### config.mk
export PLATFORM = asap7
export DESIGN_NAME = seq_compare
export DESIGN_NICKNAME = d
export VERILOG_FILES = /design/src/rtl/cmp_pkg.sv /design/src/rtl/chunk_adder.sv /design/src/rtl/seq_compare.sv
export SDC_FILE = /design/constraint.sdc
export NUM_CORES = 1
export LEC_CHECK = 0
export ABC_CLOCK_PERIOD_IN_PS = 700
export BUFFER_PORTS_ARGS = -buffer_cell BUFx3_ASAP7_75t_R
export CELL_PAD_IN_SITES_DETAIL_PLACEMENT = 1
export CELL_PAD_IN_SITES_GLOBAL_PLACEMENT = 1
export CORE_MARGIN = 1.5
export CORE_UTILIZATION = 40
export CORNER = BC
export CTS_BUF_LIST = BUFx16f_ASAP7_75t_R
export DETAILED_ROUTE_END_ITERATION = 12
export PLACE_DENSITY_LB_ADDON = 0.1
export SLEW_MARGIN = 20
export SYNTH_ARGS = -nofsm -noshare
export SYNTH_HDL_FRONTEND = slang
export SYNTH_SLANG_ARGS = --single-unit
### constraint.sdc
# times in ps, capacitances in fF
create_clock -name clk -period 700 [get_ports clk]
set_input_delay 140 -clock clk [delete_from_list [all_inputs] [get_ports clk]]
set_output_delay 140 -clock clk [all_outputs]
set_load 3 [all_outputs]
### src/rtl/cmp_pkg.sv
// Shared definitions for the sequential comparator.
//   - Mode encoding for the per-operation is_signed input.
//   - FSM state encoding.
//   - Flag bundle, packed in {n, z, v, c} order.
package cmp_pkg;

   localparam logic CMP_UNSIGNED = 1'b0;
   localparam logic CMP_SIGNED   = 1'b1;

   typedef enum logic {
      IDLE = 1'b0,
      RUN  = 1'b1
   } state_e;

   typedef struct packed {
      logic n;
      logic z;
      logic v;
      logic c;
   } flags_t;

endpackage

### src/rtl/chunk_adder.sv
// Ripple-carry adder for one DIGIT-bit chunk.
// Ports:
//   x, y     in   DIGIT  addend chunks
//   cin      in   1      carry into bit 0
//   sum      out  DIGIT  x + y + cin, modulo 2^DIGIT
//   cout     out  1      carry out of the top bit
//   cin_msb  out  1      carry into the top bit (feeds signed-overflow detection)
module chunk_adder #(
   parameter int unsigned DIGIT = 2
) (
   input  logic [DIGIT-1:0] x,
   input  logic [DIGIT-1:0] y,
   input  logic             cin,
   output logic [DIGIT-1:0] sum,
   output logic             cout,
   output logic             cin_msb
);

   logic [DIGIT:0] carry;

   always_comb begin
      sum      = '0;
      carry    = '0;
      carry[0] = cin;
      for (int i = 0; i < DIGIT; i++) begin
         sum[i]       = x[i] ^ y[i] ^ carry[i];
         carry[i+1]   = (x[i] & y[i]) | (carry[i] & (x[i] ^ y[i]));
      end
   end

   assign cout    = carry[DIGIT];
   assign cin_msb = carry[DIGIT-1];

endmodule

### src/rtl/seq_compare.sv
// Multi-cycle comparator: computes a - b as a + ~b + 1, DIGIT bits per cycle,
// LSB chunk first, then reports NZVC flags and decoded lt/eq/gt.
// Ports:
//   clk        in   1      rising-edge clock
//   rst        in   1      synchronous, active-high reset
//   start      in   1      request a compare (accepted only while ready)
//   is_signed  in   1      1 = two's-complement compare; sampled with start
//   a, b       in   WIDTH  minuend / subtrahend; sampled with start
//   ready      out  1      idle, able to accept start
//   done       out  1      one-cycle pulse, results valid
//   diff       out  WIDTH  a - b modulo 2^WIDTH
//   n, z, v, c out  1      negative, zero, signed overflow, carry (1 = no borrow)
//   lt, eq, gt out  1      decoded relation for the latched mode
module seq_compare
   import cmp_pkg::*;
#(
   parameter int unsigned WIDTH = 8,
   parameter int unsigned DIGIT = 2
) (
   input  logic             clk,
   input  logic             rst,
   input  logic             start,
   input  logic             is_signed,
   input  logic [WIDTH-1:0] a,
   input  logic [WIDTH-1:0] b,
   output logic             ready,
   output logic             done,
   output logic [WIDTH-1:0] diff,
   output logic             n,
   output logic             z,
   output logic             v,
   output logic             c,
   output logic             lt,
   output logic             eq,
   output logic             gt
);

   localparam int unsigned NCHUNK = WIDTH / DIGIT;
   localparam int unsigned KW     = (NCHUNK > 1) ? $clog2(NCHUNK) : 1;

   state_e           state_q, state_d;
   logic [KW-1:0]    k_q, k_d;
   logic [WIDTH-1:0] a_q, a_d;
   logic [WIDTH-1:0] nb_q, nb_d;   // ~b, latched at start
   logic             mode_q, mode_d;
   logic             carry_q, carry_d;
   logic [WIDTH-1:0] diff_q, diff_d;
   flags_t           flags_q, flags_d;
   logic             lt_q, lt_d;
   logic             eq_q, eq_d;
   logic             gt_q, gt_d;
   logic             done_q, done_d;

   int unsigned      base;
   logic [DIGIT-1:0] a_chunk, b_chunk, sum;
   logic             cout, cin_msb, last;

   always_comb begin
      base    = 32'(k_q) * DIGIT;
      a_chunk = a_q[base +: DIGIT];
      b_chunk = nb_q[base +: DIGIT];
      last    = (k_q == KW'(NCHUNK - 1));
   end

   chunk_adder #(
      .DIGIT(DIGIT)
   ) u_chunk_adder (
      .x      (a_chunk),
      .y      (b_chunk),
      .cin    (carry_q),
      .sum    (sum),
      .cout   (cout),
      .cin_msb(cin_msb)
   );

   always_comb begin
      state_d = state_q;
      k_d     = k_q;
      a_d     = a_q;
      nb_d    = nb_q;
      mode_d  = mode_q;
      carry_d = carry_q;
      diff_d  = diff_q;
      flags_d = flags_q;
      lt_d    = lt_q;
      eq_d    = eq_q;
      gt_d    = gt_q;
      done_d  = 1'b0;

      unique case (state_q)
         IDLE: begin
            if (start) begin
               a_d     = a;
               nb_d    = ~b;
               mode_d  = is_signed;
               carry_d = 1'b1;
               k_d     = '0;
               state_d = RUN;
            end
         end
         RUN: begin
            diff_d[base +: DIGIT] = sum;
            carry_d = cout;
            k_d     = k_q + KW'(1);
            if (last) begin
               // The top chunk's adder sees bit WIDTH-1, so its cin_msb is the
               // carry into the operand MSB.
               flags_d.n = diff_d[WIDTH-1];
               flags_d.z = ~|diff_d;
               flags_d.c = cout;
               flags_d.v = cin_msb ^ cout;
               lt_d      = (mode_q == CMP_SIGNED) ? (flags_d.n ^ flags_d.v) : ~cout;
               eq_d      = flags_d.z;
               gt_d      = ~lt_d & ~flags_d.z;
               k_d       = '0;
               done_d    = 1'b1;
               state_d   = IDLE;
            end
         end
         default: state_d = IDLE;
      endcase
   end

   always_ff @(posedge clk) begin
      if (rst) begin
         state_q <= IDLE;
         k_q     <= '0;
         a_q     <= '0;
         nb_q    <= '0;
         mode_q  <= CMP_UNSIGNED;
         carry_q <= 1'b1;
         diff_q  <= '0;
         flags_q <= '0;
         lt_q    <= 1'b0;
         eq_q    <= 1'b0;
         gt_q    <= 1'b0;
         done_q  <= 1'b0;
      end else begin
         state_q <= state_d;
         k_q     <= k_d;
         a_q     <= a_d;
         nb_q    <= nb_d;
         mode_q  <= mode_d;
         carry_q <= carry_d;
         diff_q  <= diff_d;
         flags_q <= flags_d;
         lt_q    <= lt_d;
         eq_q    <= eq_d;
         gt_q    <= gt_d;
         done_q  <= done_d;
      end
   end

   assign ready = (state_q == IDLE);
   assign done  = done_q;
   assign diff  = diff_q;
   assign n     = flags_q.n;
   assign z     = flags_q.z;
   assign v     = flags_q.v;
   assign c     = flags_q.c;
   assign lt    = lt_q;
   assign eq    = eq_q;
   assign gt    = gt_q;

endmodule

==> results.txt, run 1 <==
End point of the critical path: gt
Post-route insts no fill: 308
Max Clk Rate: 1.93 GHz
Placement Setup Slack: 183 ps
Final hold slack: 49.5 ps
Register share of total power: 0.379
Worst slew pin tran: 207 ps
Setup-failing EPs final: 0
Clk pwr share: 0.416
Max VDD drop: 1.79 mV
Reg2reg end: gt
Port Buffer Count: 36
Largest net degree at the start of global routing: 35
Setup bufs post-CTS: 0
Tot GR Track Use: 0.0529
Synth Instances: 219
Skew-Pair Late Insertion Delay: 32 ps
Distinct cells, synth: 25
Internal Power: 0.175 mW
Nets: 272
Post-Syn Area: 27.0 sq um
IO Pins: 37
Die X: 11.2 um
Vias per Instance: 6.14
Area of the core: 63.8 sq um
Setup TNS: 0 ps
CP startpoint kind: flop
Cell depth of the worst flop-to-flop path: 13
Power per cell area: 7230 nW/um^2
Most frequent cells in the layout: 36 x DFFHQNx1, 36 x BUFx3, 31 x INVx1, 31 x NAND2x1, 29 x OA211x2
Std cell rows: 29
Mapped Nets: 241
TritonCTS buffer count: 5
Relative slew slack: 0.352
CTS sink cnt: 36
WL/cell: 1.69 um
Share of cells above drive strength 1: 0.440
Worst R2R Setup Slack: 181 ps
Area growth from synthesis to layout: 20.5%
Ant diodes: 0
Worst Skew: 2.19 ps
TritonRoute pass-1 iters: 3
Die ar.: 126 sq um
Setup crit end kind: flop
P_sw: 0.0601 mW
First-pass GRT wire length: 865 um
Global route overflow: 0
HPWL after DPL: 388 um
Final worst-path cycle share: 0.742
RSZ-0062 raised after global routing: no
DRT antenna net count: 0
Dpl cells: 301
Sequential element share of the synthesized area: 0.389
Final Hold Fails: 0
Vias in the first global route: 1824
Worst R2R Start: k_q[0]
Comb pwr share: 0.205
Yosys warnings: 1
Status: complete, no violations
Worst path arrival time: 539 ps
Vias: 1891
GP Congestion: 0.525
Crit-path max FO: 22
WS Path Type: flop to flop
Switching Share: 0.256
Clk slew on worst S/H paths: 8 ps
Final setup margin: 181 ps
H-tree levels: 2
Max Slew Vio Count: 0
Synthesized flop and latch total: 36
DRC viols: 0
Initial Util: 0.423
CTS Root Cell: BUFx16f
Total routed wirelength: 519 um
Critical path data required time: 720 ps
Lkg Pwr: 21.7 nW
Resized cells post-CTS: 0
Final worst path period need: 519 ps
TritonCTS clock tree: done
Min-delay worst type: flop to flop
CTS Hold Bufs: 0
Clk buf depth: 2
Avg Cell Area, Syn: 0.123 sq um
Worst setup path start: k_q[0]
Die height: 11.2 um
Number of DRC markers in iteration 0: 57
Max Cap Viol: 0
==> flip-flops by register name (all words and copies together), names as in the netlist, 2 cells and up <==
register and count:
a_q 8, diff 8, k_q 2, nb_q 8
==> per-layer routing <==
layer	track usage	up-vias	share of wire	wire, um
M1	-	787	-	-
M2	0.111	1009	0.39	203
M6	0	0	0	0
M7	0	-	0	0
M5	0.0215	0	0.056	29
M3	0.0997	70	0.47	246
M4	0.0273	25	0.075	39
==> final cells by class <==
class / count / area, sq um
Timing Repair Buffer: 36 / 3.15
Tap cell: 58 / 1.69
Clock inverter: 2 / 0.102
Inverter: 31 / 1.37
Multi-Input combinational cell: 140 / 14.1
Fill cell: 454 / 31.3
Clock buffer: 5 / 1.60
Sequential cell: 36 / 10.5
==> power groups by stage <==
stage	clock network, mW	registers [mW]	logic (mW)
floorplan	0	0.0893	0.0412
global placement	0	0.0909	0.0480
detailed placement	0	0.0909	0.0484
CTS	0.0982	0.0894	0.0485
global route	0.101	0.0895	0.0507
finish	0.0978	0.0892	0.0482
==> synthesized netlist by cell type <==
master	instances	share of area
NOR3x2	1	0.011
BUFx6f	2	0.011
AOI21x1	2	0.0086
BUFx2	10	0.027
XOR2x2	1	0.0059
OAI21x1	1	0.0043
OR5x1	1	0.0043
DFFHQNx1	36	0.39
FAx1	2	0.015
OR4x1	1	0.0038
AND4x1	4	0.015
AO32x1	3	0.013
OR3x1	9	0.029
OR3x2	1	0.0038
NAND2x1	31	0.10
AND2x2	12	0.039
INVx2	1	0.0022
NOR2x2	1	0.0054
INVx1	30	0.049
AO21x1	9	0.029
OA21x2	12	0.045
OR2x2	10	0.032
OA211x2	29	0.13
AND3x1	3	0.0097
NOR2x1	7	0.023
==> worst max-delay path: stages, from the launching register on <==
cell and delay [ps]:
DFFHQNx1 89, INVx1 57, AO21x1 26, OR2x2 16
OA21x2 15, FAx1 30, INVx1 22, FAx1 108
INVx1 28, AO32x1 30, AO32x1 20, OA211x2 29
OR3x1 23, AOI21x1 9
==> cells by family (layout without fill, tap and decap cells) <==
group / count (synthesis) / in the layout / share of synthesized area
simple gates: 81 / 81 / 0.276
compound gates: 56 / 56 / 0.226
buf+inv: 43 / 74 / 0.0885
flops: 36 / 36 / 0.389
fa+ha+maj: 2 / 2 / 0.0151
xor+xnor: 1 / 1 / 0.00594
==> metrics by stage <==
| stage | utilization | power (mW) | cell area, sq um |
|---|---|---|---|
| final | 0.510 | 0.235 | 32.5 |
| after global routing | 0.510 | 0.241 | 32.5 |
| after CTS | 0.510 | 0.236 | 32.5 |
| after detailed placement | 0.483 | 0.139 | 30.8 |
| after global placement | 0.483 | 0.139 | 30.8 |
| after floorplan | - | 0.131 | 27.0 |
==> worst min path at each step <==
stage	from	to	depth (start not counted)
after global routing	n	n	2
after detailed placement	n	n	2
final	n	n	2
after global placement	n	n	2
after floorplan	n	n	2
after CTS	n	n	2
Note: power is estimated with default switching activity, not from simulation.
==> inputs of run 2 (changes only) <==
--- a/config.mk
+++ b/config.mk
@@ -5,7 +5,7 @@
 export SDC_FILE = /design/constraint.sdc
 export NUM_CORES = 1
 export LEC_CHECK = 0
-export ABC_CLOCK_PERIOD_IN_PS = 700
+export ABC_CLOCK_PERIOD_IN_PS = 520
 export BUFFER_PORTS_ARGS = -buffer_cell BUFx3_ASAP7_75t_R
 export CELL_PAD_IN_SITES_DETAIL_PLACEMENT = 1
 export CELL_PAD_IN_SITES_GLOBAL_PLACEMENT = 1
==> constraint.sdc (replaced) <==
# times in ps, capacitances in fF
create_clock -name clk -period 520 [get_ports clk]
set_input_delay 104 -clock clk [delete_from_list [all_inputs] [get_ports clk]]
set_output_delay 104 -clock clk [all_outputs]
set_load 3 [all_outputs]
==> run 2 against run 1 <==
Count of clock-buffer cells in the layout stayed put. Largest power group unchanged. Core utilization is 0.21 points higher. Combinational power is 37% higher. Die area stayed put. Via count is 0.79% lower.
==> results.txt, run 2 (synthesis results as in run 1) <==
Status: complete, no violations
Max Clk Rate: 2.14 GHz (+11%)
Die height: 11.2 um (unchanged)
Ant diodes: 0 (unchanged)
Vias: 1876 (-0.79%)
Clk slew on worst S/H paths: 8 ps (about the same)
Number of DRC markers in iteration 0: 71 (+25%)
Skew-Pair Late Insertion Delay: 32 ps (about the same)
Slowest cell delay on critical path: 105 ps (-3 ps)
Commonest non-fill, non-tap cell in the layout: BUFx3
Worst slew pin tran: 212 ps (+4.33 ps)
M4 WL: 36 um (-7.7%)
Area of the multi-input gates: 14.1 sq um (unchanged)
Final worst path period need: 467 ps (-52.6 ps)
CTS Hold Bufs: 0 (unchanged)
Crit-path max FO: 13 (-41%)
WS Path Type: flop to flop
Critical Path Slowest Stage Cell: FAx1
Setup bufs post-CTS: 0 (unchanged)
Fillers: 474 (+4.4%)
Nets: 273 (+0.37%)
TritonCTS buffer count: 5 (unchanged)
CP startpoint kind: flop
CTS Root Cell: BUFx16f
Setup-failing EPs final: 0 (unchanged)
WL/cell: 1.70 um (+0.89%)
CP most frequent cell: INVx1
IO Pins: 37 (unchanged)
Port Buffer Count: 36 (unchanged)
H-tree levels: 2 (unchanged)
M3 wire length: 255 um (+3.7%)
HPWL after DPL: 397 um (+2.5%)
Tot GR Track Use: 0.0543 (+0.00146)
Share of cells above drive strength 1: 0.440 (+0.000476)
Final Hold Fails: 0 (unchanged)
Global route overflow: 0 (unchanged)
Area of the core: 63.8 sq um (unchanged)
Worst R2R Setup Slack: 53 ps (-127 ps)
DRT antenna net count: 0 (unchanged)
Initial Util: 0.423 (unchanged)
Die X: 11.2 um (unchanged)
Die ar.: 126 sq um (unchanged)
Worst path arrival time: 488 ps (-52 ps)
Register area: 10.5 sq um (unchanged)
Lkg Pwr: 21.8 nW (+0.60%)
Std cell rows: 29 (unchanged)
Vias in the first global route: 1912 (+4.8%)
Worst Skew: 2.55 ps (+0.363 ps)
Clk buf depth: 2 (unchanged)
CTS sink cnt: 36 (unchanged)
First-pass GRT wire length: 886 um (+2.4%)
TritonCTS clock tree: done
Most frequent cells in the layout: 37 x BUFx3, 36 x DFFHQNx1, 32 x INVx1
DRT M2 WL: 209 um (+3.0%)
Max VDD drop: 2.37 mV (+32%)
GP Congestion: 0.519 (-0.99%)
Area growth from synthesis to layout: 20.9%
Total Power: 0.319 mW (+35%)
Final worst-path cycle share: 0.897 (+0.156)
TritonRoute pass-1 iters: 4 (+1)
RSZ-0062 raised after global routing: no
Resized cells post-CTS: 0 (unchanged)
Critical-path cell list: INVx1, AO21x1, OR2x2, OA21x2, FAx1, INVx1, FAx1, INVx1, AO32x1, AO32x1, OA211x2, OR3x1, AOI21x1
Setup crit end kind: flop
Critical path data required time: 541 ps (-179 ps)
Power per cell area: 9750 nW/um^2 (+35%)
Total routed wirelength: 527 um (+1.5%)
Largest net degree at the start of global routing: 35 (unchanged)
Min-delay worst type: flop to flop
Relative slew slack: 0.338 (-0.0135)
DRC viols: 0 (unchanged)
Setup TNS: 0 ps (unchanged)
Vias per Instance: 6.05 (-1.4%)
Max Slew Vio Count: 0 (unchanged)
Max Cap Viol: 0 (unchanged)
==> run 2: layer usage <==
metal,vias up,GRT usage,part of all wire
M2,987,0.112,0.40
M4,27,0.0231,0.068
M1,790,-,-
M3,72,0.108,0.48
M6,0,0,0
M5,0,0.0215,0.049
M7,-,0,0
==> run 2: stage by stage <==
stage,utilization,area (sq um),hold slack (ps),instances,setup WS [ps]
finish,0.512,32.7,49.3,310,53.4
global route,0.512,32.7,51.9,310,33.8
CTS,0.512,32.7,49.8,310,50.0
detailed placement,0.484,30.9,49.2,302,49.5
global placement,0.484,30.9,49.0,302,56.8
floorplan,-,27.0,47.1,219,85.4
==> run 2: report_power, final <==
| part | switching [mW] | internal, mW | leakage, nW |
|---|---|---|---|
| registers | 0.00645 | 0.113 | 5.82 |
| logic | 0.0314 | 0.0345 | 14.3 |
| clock network | 0.0446 | 0.0888 | 1.70 |
==> run 2: path summary, 6_finish.rpt <==
path         startpoint  endpoint  depth (start not counted)
max reg2reg      k_q[0]        gt                         13
min reg2reg           n         n                          2
max              k_q[0]        gt                         13
min                   n         n                          2
==> run 2: worst max-delay path, delay by kind of cell, from the launching register on <==
| kind | cells | cell delay, ps |
|---|---|---|
| DFF | 1 | 62 |
| adders and majority gates | 2 | 135 |
| buffers and inverters | 3 | 92 |
| AOI/OAI and AO/OA | 6 | 125 |
| and+or+nand+nor | 2 | 38 |
==> run 2: cell type report <==
type                       count  share of cell area
clock inverter                 3             0.00446
clock buffer                   5              0.0491
sequential                    36               0.321
inverter                      31              0.0419
timing repair buffer          37              0.0991
multi-input combinational    140               0.432
tap                           58              0.0518
==> inputs of run 3 (changes only) <==
--- a/config.mk
+++ b/config.mk
@@ -5,7 +5,7 @@
 export SDC_FILE = /design/constraint.sdc
 export NUM_CORES = 1
 export LEC_CHECK = 0
-export ABC_CLOCK_PERIOD_IN_PS = 520
+export ABC_CLOCK_PERIOD_IN_PS = 530
 export BUFFER_PORTS_ARGS = -buffer_cell BUFx3_ASAP7_75t_R
 export CELL_PAD_IN_SITES_DETAIL_PLACEMENT = 1
 export CELL_PAD_IN_SITES_GLOBAL_PLACEMENT = 1
@@ -15,6 +15,7 @@
 export CTS_BUF_LIST = BUFx16f_ASAP7_75t_R
 export DETAILED_ROUTE_END_ITERATION = 12
 export PLACE_DENSITY_LB_ADDON = 0.1
+export REMOVE_ABC_BUFFERS = 1
 export SLEW_MARGIN = 20
 export SYNTH_ARGS = -nofsm -noshare
 export SYNTH_HDL_FRONTEND = slang
==> constraint.sdc (replaced) <==
# times in ps, capacitances in fF
create_clock -name clk -period 530 [get_ports clk]
set_input_delay 106 -clock clk [delete_from_list [all_inputs] [get_ports clk]]
set_output_delay 106 -clock clk [all_outputs]
set_load 3 [all_outputs]
==> run 3 against run 2 <==
Combinational power increased by 1%. Sequential share of layout area about the same. Worst setup slack improved by 37 ps. Global-route usage decreased by 0.078 points. Final cell count unchanged. Count of clock-buffer cells in the layout unchanged.
==> results.txt, run 3 (synthesis results as in run 1) <==
Status: complete, no violations
Lkg Pwr: 21.9 nW (+0.25%)
Tot GR Track Use: 0.0536 (-0.000777)
Clk buf depth: 2 (unchanged)
CP startpoint kind: flop
Comb pwr share: 0.214 (+0.007)
Final worst path period need: 440 ps (-26.7 ps)
Clk slew on worst S/H paths: 8 ps (about the same)
Setup bufs post-CTS: 0 (unchanged)
Setup-failing EPs final: 0 (unchanged)
Die height: 11.2 um (unchanged)
Cell depth of the worst flop-to-flop path: 11 (-2)
CTS Hold Bufs: 0 (unchanged)
DRC viols: 0 (unchanged)
Max VDD drop: 2.33 mV (-2.0%)
GP Congestion: 0.519 (-0.13%)
Switching Share: 0.256 (-0.00255)
Internal Power: 0.232 mW (-1.6%)
Max Cap Viol: 0 (unchanged)
Relative slew slack: 0.332 (-0.00679)
Min-delay worst type: flop to flop
Setup crit end kind: flop
Vias in the first global route: 1973 (+3.2%)
Final worst-path cycle share: 0.830 (-0.0673)
Worst R2R Setup Slack: 90 ps (+37 ps)
TritonRoute pass-1 iters: 4 (unchanged)
Skew-Pair Late Insertion Delay: 32 ps (about the same)
Std cell rows: 29 (unchanged)
Area growth from synthesis to layout: 21.1%
Worst path arrival time: 459 ps (-29 ps)
Nets: 274 (+0.37%)
Register share of total power: 0.373 (about the same)
Worst R2R Start: k_q[1]
H-tree levels: 2 (unchanged)
Initial Util: 0.423 (unchanged)
Critical path data required time: 549 ps (+8 ps)
Setup TNS: 0 ps (unchanged)
Area of the core: 63.8 sq um (unchanged)
Worst setup path start: k_q[1]
IO Pins: 37 (unchanged)
Most frequent cells in the layout: 38 x BUFx3, 36 x DFFHQNx1, 31 x INVx1, 31 x NAND2x1, 29 x OA211x2
Ant diodes: 0 (unchanged)
Vias: 1901 (+1.3%)
Number of DRC markers in iteration 0: 33 (-54%)
Crit-path max FO: 15 (+2)
Vias per Instance: 6.13 (+1.3%)
CTS sink cnt: 36 (unchanged)
Share of cells above drive strength 1: 0.444 (+0.00397)
First-pass GRT wire length: 885 um (-0.11%)
WS Path Type: flop to flop
Die ar.: 126 sq um (unchanged)
Total routed wirelength: 519 um (-1.5%)
End point of the critical path: gt
Max Clk Rate: 2.27 GHz (+6.1%)
Worst Skew: 2.44 ps (-0.112 ps)
Area after DPL: 31.0 sq um (+0.28%)
Worst slew pin tran: 214 ps (+2.17 ps)
Power per cell area: 9550 nW/um^2 (-2.1%)
WL/cell: 1.67 um (-1.5%)
TritonCTS clock tree: done
Largest net degree at the start of global routing: 35 (unchanged)
Global route overflow: 0 (unchanged)
Final Hold Fails: 0 (unchanged)
TritonCTS buffer count: 5 (unchanged)
RSZ-0062 raised after global routing: no
P_sw: 0.0800 mW (-2.9%)
CTS Root Cell: BUFx16f
Commonest non-fill, non-tap cell in the layout: BUFx3
Die X: 11.2 um (unchanged)
Clk pwr share: 0.414 (-0.005)
DRT antenna net count: 0 (unchanged)
Max Slew Vio Count: 0 (unchanged)
Resized cells post-CTS: 0 (unchanged)
Reg2reg end: gt
Post-route cell area: 32.7 sq um (+0.13%)
Port Buffer Count: 36 (unchanged)
HPWL after DPL: 377 um (-5.1%)
## run 3: changes by cell type in the layout (fill, tap and decap cells not counted)
cell / change
BUFx3: +1
INVx1: -1
## run 3: worst min path at each step
stage,depth (start not counted),start,slack [ps],end
3_5_place_dp,2,n,49,n
5_1_grt,2,n,51,n
6_report,2,n,49,n
4_1_cts,2,n,49,n
2_1_floorplan,2,n,47,n
3_3_place_gp,2,n,49,n
## run 3: power groups by stage
stage | Clock [mW] | Sequential [mW] | Combinational [mW]
2_1_floorplan | 0 | 0.119 | 0.0515
3_3_place_gp | 0 | 0.119 | 0.0662
3_5_place_dp | 0 | 0.119 | 0.0666
4_1_cts | 0.130 | 0.117 | 0.0669
5_1_grt | 0.134 | 0.117 | 0.0699
6_report | 0.129 | 0.116 | 0.0667
## run 3: cell type report
cell class	count	area, sq um
clock buffers	5	1.60
well taps	58	1.69
flip-flops and latches	36	10.5
repair buffers	38	3.32
multi-input cells	140	14.1
clock inverters	2	0.102
fillers	443	31.1
inverters	31	1.37
## run 3: metal layers
layer	wire [um]	vias up	global-route usage
M7	0	-	0
M1	-	791	-
M6	0	0	0
M2	207	1026	0.108
M5	16	0	0.0149
M3	250	65	0.109
M4	43	19	0.0286
## run 3: stage by stage
step           worst slack [ps]  utilization  instances  hold WS, ps  power (mW)
6_report                   90.0        0.512        310         48.7       0.312
5_1_grt                    69.9        0.512        310         50.9       0.320
4_1_cts                    89.7        0.512        310         49.4       0.314
3_5_place_dp               89.7        0.486        303         48.6       0.185
3_3_place_gp               99.0        0.486        303         48.9       0.185
2_1_floorplan              63.4            -        207         47.1       0.171
## run 3: critical path, stage by stage, from the launching register on
cell and delay (ps):
DFFHQNx1 75, INVx2 28, OA21x2 25, FAx1 30
INVx1 22, FAx1 104, INVx1 28, AO32x1 30
AO32x1 20, OA211x2 29, OR3x1 22, AOI21x1 9
